===== src/rtl/regfile_sb.sv =====
`default_nettype none
// ============================================================================
// Module   : regfile_sb
// Purpose  : Parametrised register file for the pipelined KGP-RISC core.
//            Synchronous-read array with NUM_RD independent read ports and a
//            per-register busy bit (pending-write scoreboard). The bit is set
//            at issue and cleared at write-back. One register (ZERO_REG) is
//            hardwired to zero and is never marked busy.
// Revision : 1.0 - initial release
// ----------------------------------------------------------------------------
// Parameters
//   DATA_W    register width in bits
//   ADDR_W    address width, depth = 2**ADDR_W
//   NUM_RD    number of read ports (1..4)
//   ZERO_REG  index of the hardwired zero register
// Ports
//   clk       system clock, all state updates on rising edge
//   rst_n     synchronous active-low reset
//   rd_addr   NUM_RD packed read addresses (port i at [i*ADDR_W +: ADDR_W])
//   rd_data   NUM_RD packed registered read data (same packing)
//   rd_busy   registered busy bit of each addressed register
//   wr_en     write-back strobe
//   wr_addr   write-back address
//   wr_data   write-back data
//   iss_en    issue strobe, marks iss_addr pending
//   iss_addr  destination register of the issuing instruction
//   busy_any  registered OR of the next-state busy vector
// Build option
//   REGFILE_BYPASS_EN  when defined, a read that hits the same-cycle
//                      write-back registers wr_data and the post-update busy
//                      bit (write-first). When undefined, reads are
//                      read-first.
// ============================================================================
module regfile_sb #(
    parameter int DATA_W   = 32,
    parameter int ADDR_W   = 5,
    parameter int NUM_RD   = 2,
    parameter int ZERO_REG = 31
) (
    input  logic                       clk,
    input  logic                       rst_n,
    input  logic [NUM_RD*ADDR_W-1:0]   rd_addr,
    output logic [NUM_RD*DATA_W-1:0]   rd_data,
    output logic [NUM_RD-1:0]          rd_busy,
    input  logic                       wr_en,
    input  logic [ADDR_W-1:0]          wr_addr,
    input  logic [DATA_W-1:0]          wr_data,
    input  logic                       iss_en,
    input  logic [ADDR_W-1:0]          iss_addr,
    output logic                       busy_any
);

    localparam int                c_DEPTH     = 2**ADDR_W;
    localparam logic [ADDR_W-1:0] c_ZERO_ADDR = ADDR_W'(ZERO_REG);

    logic [DATA_W-1:0]  r_mem [c_DEPTH];
    logic [c_DEPTH-1:0] r_busy;
    logic [c_DEPTH-1:0] w_busy_nxt;
    logic               r_busy_any;
    logic               w_wr_hit;
    logic               w_iss_hit;

    // Traffic aimed at the zero register is dropped here so that neither the
    // array nor the scoreboard ever sees it.
    assign w_wr_hit  = wr_en  && (wr_addr  != c_ZERO_ADDR);
    assign w_iss_hit = iss_en && (iss_addr != c_ZERO_ADDR);

    // Issue is applied after write-back so a same-cycle issue to the register
    // being written leaves it busy: the new producer wins.
    always_comb begin
        w_busy_nxt = r_busy;
        if (w_wr_hit) begin
            w_busy_nxt[wr_addr] = 1'b0;
        end
        if (w_iss_hit) begin
            w_busy_nxt[iss_addr] = 1'b1;
        end
        w_busy_nxt[c_ZERO_ADDR] = 1'b0;
    end

    // Storage array
    always_ff @(posedge clk) begin
        if (!rst_n) begin
            for (int k = 0; k < c_DEPTH; k++) begin
                r_mem[k] <= '0;
            end
        end else if (w_wr_hit) begin
            r_mem[wr_addr] <= wr_data;
        end
    end

    // Scoreboard
    always_ff @(posedge clk) begin
        if (!rst_n) begin
            r_busy     <= '0;
            r_busy_any <= 1'b0;
        end else begin
            r_busy     <= w_busy_nxt;
            r_busy_any <= |w_busy_nxt;
        end
    end

    assign busy_any = r_busy_any;

    // Read ports
    genvar gi;
    generate
        for (gi = 0; gi < NUM_RD; gi++) begin : g_rd
            logic [ADDR_W-1:0] w_addr;
            logic [DATA_W-1:0] r_data;
            logic              r_bsy;

            assign w_addr = rd_addr[gi*ADDR_W +: ADDR_W];

            always_ff @(posedge clk) begin
                if (!rst_n) begin
                    r_data <= '0;
                    r_bsy  <= 1'b0;
                end else if (w_addr == c_ZERO_ADDR) begin
                    r_data <= '0;
                    r_bsy  <= 1'b0;
                end else begin
`ifdef REGFILE_BYPASS_EN
                    if (w_wr_hit && (w_addr == wr_addr)) begin
                        r_data <= wr_data;
                    end else begin
                        r_data <= r_mem[w_addr];
                    end
                    // Post-update bit: cleared by the write-back unless a
                    // same-cycle issue re-marks it.
                    r_bsy <= w_busy_nxt[w_addr];
`else
                    r_data <= r_mem[w_addr];
                    r_bsy  <= r_busy[w_addr];
`endif
                end
            end

            assign rd_data[gi*DATA_W +: DATA_W] = r_data;
            assign rd_busy[gi]                  = r_bsy;
        end
    endgenerate

endmodule
`default_nettype wire


===== config.mk =====
export PLATFORM = asap7
export DESIGN_NAME = regfile_sb
export DESIGN_NICKNAME = d
export VERILOG_FILES = /design/src/rtl/regfile_sb.sv
export SDC_FILE = /design/constraint.sdc
export NUM_CORES = 2
export LEC_CHECK = 0
export BUFFER_PORTS_ARGS = -buffer_cell BUFx2_ASAP7_75t_R
export CORE_MARGIN = 1.2
export CORE_UTILIZATION = 30
export CORNER = WC
export DETAILED_ROUTE_END_ITERATION = 7
export HOLD_SLACK_MARGIN = 5.0
export PLACE_DENSITY_LB_ADDON = 0.05
export SLEW_MARGIN = 30
export SYNTH_ARGS = -nofsm -noshare
export SYNTH_HDL_FRONTEND = slang
export SYNTH_SLANG_ARGS = --single-unit

===== constraint.sdc =====
# times in ps, capacitances in fF
create_clock -name clk -period 560 [get_ports clk]
set_clock_uncertainty 5 [all_clocks]
set_input_delay 56 -clock clk [delete_from_list [all_inputs] [get_ports clk]]
set_output_delay 56 -clock clk [all_outputs]
set_load 1 [all_outputs]

Word level (Yosys, flattened, before mapping) --
Memories as Yosys holds them, arrays and structs flattened. A register that Yosys moved wholly into a read port is not among the register bits. Index checks and enable logic that the tools add are counted.
Storage, ports and cells: register bits after elaboration 34, output and inout bits 67, input bits 56, memories kept 1, word-level logic and storage cells 44, bits in writable memories 1024
Memory list:
- r_mem | depth 32, bits a word 32, read ports 2, clocked after Yosys merged registers in 2, write ports 32, line 56 | logic [DATA_W-1:0] r_mem [c_DEPTH];
Operators by class: multiplexer cells 17, bitwise logic cells 4, $lt $le $gt $ge 6, equality and inequality tests 4, reductions and logical operators 8
Operators by type and width (count):
- $mux 31 | 2
- $mux 32 | 1
- $reduce_or 32->1 | 1
- $and 31x31->31 | 1
- $not 31->31 | 1
- $or 31x31->31 | 1
- $reduce_or 31->1 | 1
- $lt 5x6->1 const B | 4
- $bmux 1 s5 | 2
- $demux 1 s5 | 2
- $eq 5x5->1 const B | 2
- $ge 5x1->1 const B | 2
- $ne 5x5->1 const B | 2
- $mux 1 | 9
- $mux 5 | 1
- $logic_and 1x1->1 | 4
- $reduce_or 2->1 | 2
- $not 1->1 | 1

Depth between registers and ports, before layout --
depth in word-level cells 10, gate-level depth with buffers 10, mapped depth without buffers 6

Least setup slack after synthesis --
OpenSTA, ideal clock, no wires.
path type input to register, start in rd_addr[5], end reg g_rd[1].r_data[0] (read register of r_mem), slack 119.0 ps, buffers on the path 4, data required time 547.1 ps, arrival 428.0 ps, setup time 7.9 ps, stages 9, path through BUFx6f BUFx12f BUFx4f OA211x2 OR3x1 OA211x2 OR3x1 OA211x2 BUFx6f
On the way: longest elaborated chain between the ends 2
Ends and longest elaborated chain:
- start: declaration | line 42 | input logic [NUM_RD*ADDR_W-1:0] rd_addr,
- $eq 5x5->1 | line 119 | end else if (w_addr == c_ZERO_ADDR) begin
- $reduce_or 2->1 (no line)
- end: declaration | line 110 | logic [DATA_W-1:0] r_data;
Parallel ways exist; a longest one is shown, timed or not. A chain may end at the register's enable or synchronous reset.

Worst setup path after layout --
start reg g_rd[1].r_data[11] (read register of r_mem), end out rd_data[43]
RTL lines:
- end: declaration | line 43 | output logic [NUM_RD*DATA_W-1:0] rd_data,
No word-level cell between the ends.

==> results.yml <==
logic_synthesis:
  synthSimpleGateAreaFrac_pct: 20.22
  mappedNetlistArea_um2: 906.9
  yosysSeqAreaShare_pct: 35.05
  ys_ff_latch: 1090
  synthTopCellsByArea: "DFFHQNx1 (35%), OA211x2 (17%), NAND2x1 (10%)"
  synth-async-reset-ratio_pct: 0
  synth_top_cell_area_share_pct: 35.05
  synthAdderAreaFrac_pct: 0
  synth_fp_nets: 7671
  synth_compound_area_share_pct: 30.91
  yosys-top-cells-count: "OA211x2 (1314), DFFHQNx1 (1090), NAND2x1 (1082)"
  yosysWarningCount: 1
  synthCells: 7615
  synth_xor_area_share_pct: 0
  synth_most_common_cell: "OA211x2"
  synth_comb_area_leader: "compound AO/OA/AOI/OAI gates"
  synth_cell_type_count: 32
  synth_top_area_cell: "DFFHQNx1"
  ys.flop_type: "DFFHQNx1"
  syn-mean-instance-area_um2: 0.1191
place:
  io_buffer_count: 122
  dpl_cell_area_um2: 895.8
  dp_cells: 7659
  gp_congestion: 0.5912
  place_hpwl_um: 24870
final_layout:
  final_nets: 7323
  finalNonFillerCells: 7933
  n_antenna_cell: 0
  fin_area_um2: 950.3
  fillers: 14200
  drive_above_1_share_pct: 34.55
  postLayoutCoreUtil_pct: 31.57
  areaGrowthSynthToFinish_pct: 4.793
floorplanning:
  die-area_mm2: 0.003292
  design.core.area_mm2: 0.003010
  dieHeight_um: 57.38
  rows: 203
  start_util_pct: 30.13
  die_x_um: 57.38
  io_pins: 123
clocking:
  clock_latency_ps: 163
  cts_tree: "built"
  clock-root-buffer: "BUFx16f"
  cts.sinks: 1090
  h-tree-depth: 3
  cts_resized: 0
  clkTransAtPathRegs_ps: 21
  cts.path.max_buffers: 4
  numCtsBuffers: 79
timing:
  rsz0062_at_grt: "false"
  slew_headroom_pct: 28.88
  post-route-min-period_ps: 435.9
  fmax_mhz: 2294
  finalCritPeriodShare_pct: 77.84
  setup_viol: 0
  worst_pin_slew_ps: 227.6
  hold_viol: 0
  slew_viol_final: 0
worst_setup_path:
  cpLargestDelayFamily: "flip-flops"
  critPathRequiredTime_ps: 499
  end_kind: "primary output"
  ff2ff_path_depth: 6
  slowest_delay_ps: 138
  worst-path-max-fanout: 1
  crit_buf_inv: 2
  timing.rr.start: "r_mem[19][30]$_SDFFCE_PN0P_"
  crit_slowest_cell: "DFFHQNx1"
  crit_path_start_kind: "flop"
  cp.depth: 2
  crit_chain: "INVx1, BUFx2"
  worstPathArrival_ps: 375
  startpoint: "g_rd[1].r_data[11]$_SDFF_PP0_"
  crit_type: "flop to primary output"
pwr:
  ir_drop_uv: 2233
  p_leak_nw: 12110
  power_density_mw_per_mm2: 4734
global_route:
  gr-total-overflow: 0
  grt_usage_pct: 13.49
  grt_max_degree: 94
  grt_pass1_vias: 59520
  grt_pass1_wl_um: 50210
detailed_routing:
  vias: 75970
  wl_per_cell_um: 4.912
  dr_wl_m3_um: 19020
  routed_wl_um: 38970
  route.m4.wl_um: 2968
  postRouteAntennaNets: 0
  wl_m2_um: 16370
  via_per_inst: 9.577
  first_pass_iters: 4
  highest_layer: "M7"
  drt-initial-drc-count: 1828
  drc: 0
outcome:
  status: "complete, no violations"
min_path:
  hold_path.class: "primary input to flop"
  whs_path_depth: 5
  min_from: "wr_data[6]"
job:
  cap_violations: 0
-- worst register-to-register path, stage delays in order (launching register included) --
cell and delay [ps]:
DFFHQNx1 99, NAND2x1 20, OA211x2 56, OA21x2 37
OR4x1 67, OA211x2 72, OA21x2 52
-- layout by cell type (no fill, tap or decap), types with 8 or more instances in the layout --
cell type and n:
AOI21x1 8, OA211x2 1314, OA22x2 20, OR5x1 29
BUFx6f 163, AND3x1 303, AND2x2 57, OA21x2 183
INVx3 11, AND5x1 16, OAI21x1 16, AO221x1 9
AND4x1 20, DFFHQNx1 1090, OR2x2 124, OAI22x1 31
BUFx2 388, BUFx5 47, BUFx3 79, OR3x1 264
BUFx16f 13, NAND2x1 1082, BUFx10 14, BUFx4f 11
NOR2x1 65, INVx1 951, OR4x1 95, AO21x1 251
BUFx24 74, AO22x1 544
-- final timing paths --
check / to / slack, ps
setup / recovery: rd_data[43] / 124
hold / removal: r_mem[26][6]$_SDFFCE_PN0P_ / 22
setup reg to reg: g_rd[0].r_data[30]$_SDFF_PP0_ / 134
hold reg to reg: r_busy[16]$_SDFF_PN0_ / 96
-- per-layer routing --
metal  GRT usage [%]  up-vias
M1                 -    25420
M2             32.89    45640
M3             28.11     4540
M4             2.611      364
M5             1.560        4
M6                 0        2
M7                 0        -
-- power by group --
part | switching, mW | internal, mW
combinational | 0.361 | 0.248
clock | 0.756 | 1.24
sequential | 0.0228 | 1.86
-- through the flow --
step	hold WS, ps	TNS, ps	worst slack [ps]	power [mW]
3_3_place_gp	95.51	-2.813	-2.813	2.532
2_1_floorplan	91.54	0	119.0	2.367
6_report	22.15	0	124.1	4.499
3_5_place_dp	95.55	0	2.369	2.532
5_1_grt	11.91	0	84.27	4.593
4_1_cts	5.308	0	74.70	4.496
-- registers in the layout, indices dropped and copies added (netlist names) --
signal / cells
r_mem: 992
busy_any: 1
g_rd.r_bsy: 2
g_rd.r_data: 64
r_busy: 31
-- layout make-up --
class / instances / area, um2 / share of cell area, %
Multi-Input combinational cell: 4455 / 463.6 / 48.78
Clock buffer: 118 / 39.47 / 4.153
Inverter: 963 / 42.52 / 4.474
Timing Repair Buffer: 678 / 67.11 / 7.062
Sequential cell: 1090 / 317.8 / 33.45
Clock inverter: 18 / 1.954 / 0.2056
Tap cell: 611 / 17.82 / 1.875
-- cells by family (layout without fill, tap and decap cells) --
| group | count (synthesis) | after routing |
|---|---|---|
| AOI/OAI and AO/OA | 2396 | 2396 |
| buffers and inverters | 2070 | 1777 |
| and+or+nand+nor | 2059 | 2059 |
| DFF | 1090 | 1090 |
-- what timing repair did --
action | in CTS | in global routing
hold endpoints to repair | 916 | 113
hold buffers | 89 | 20
setup buffers | 0 | 0
Power figures use the tool's default switching activity.
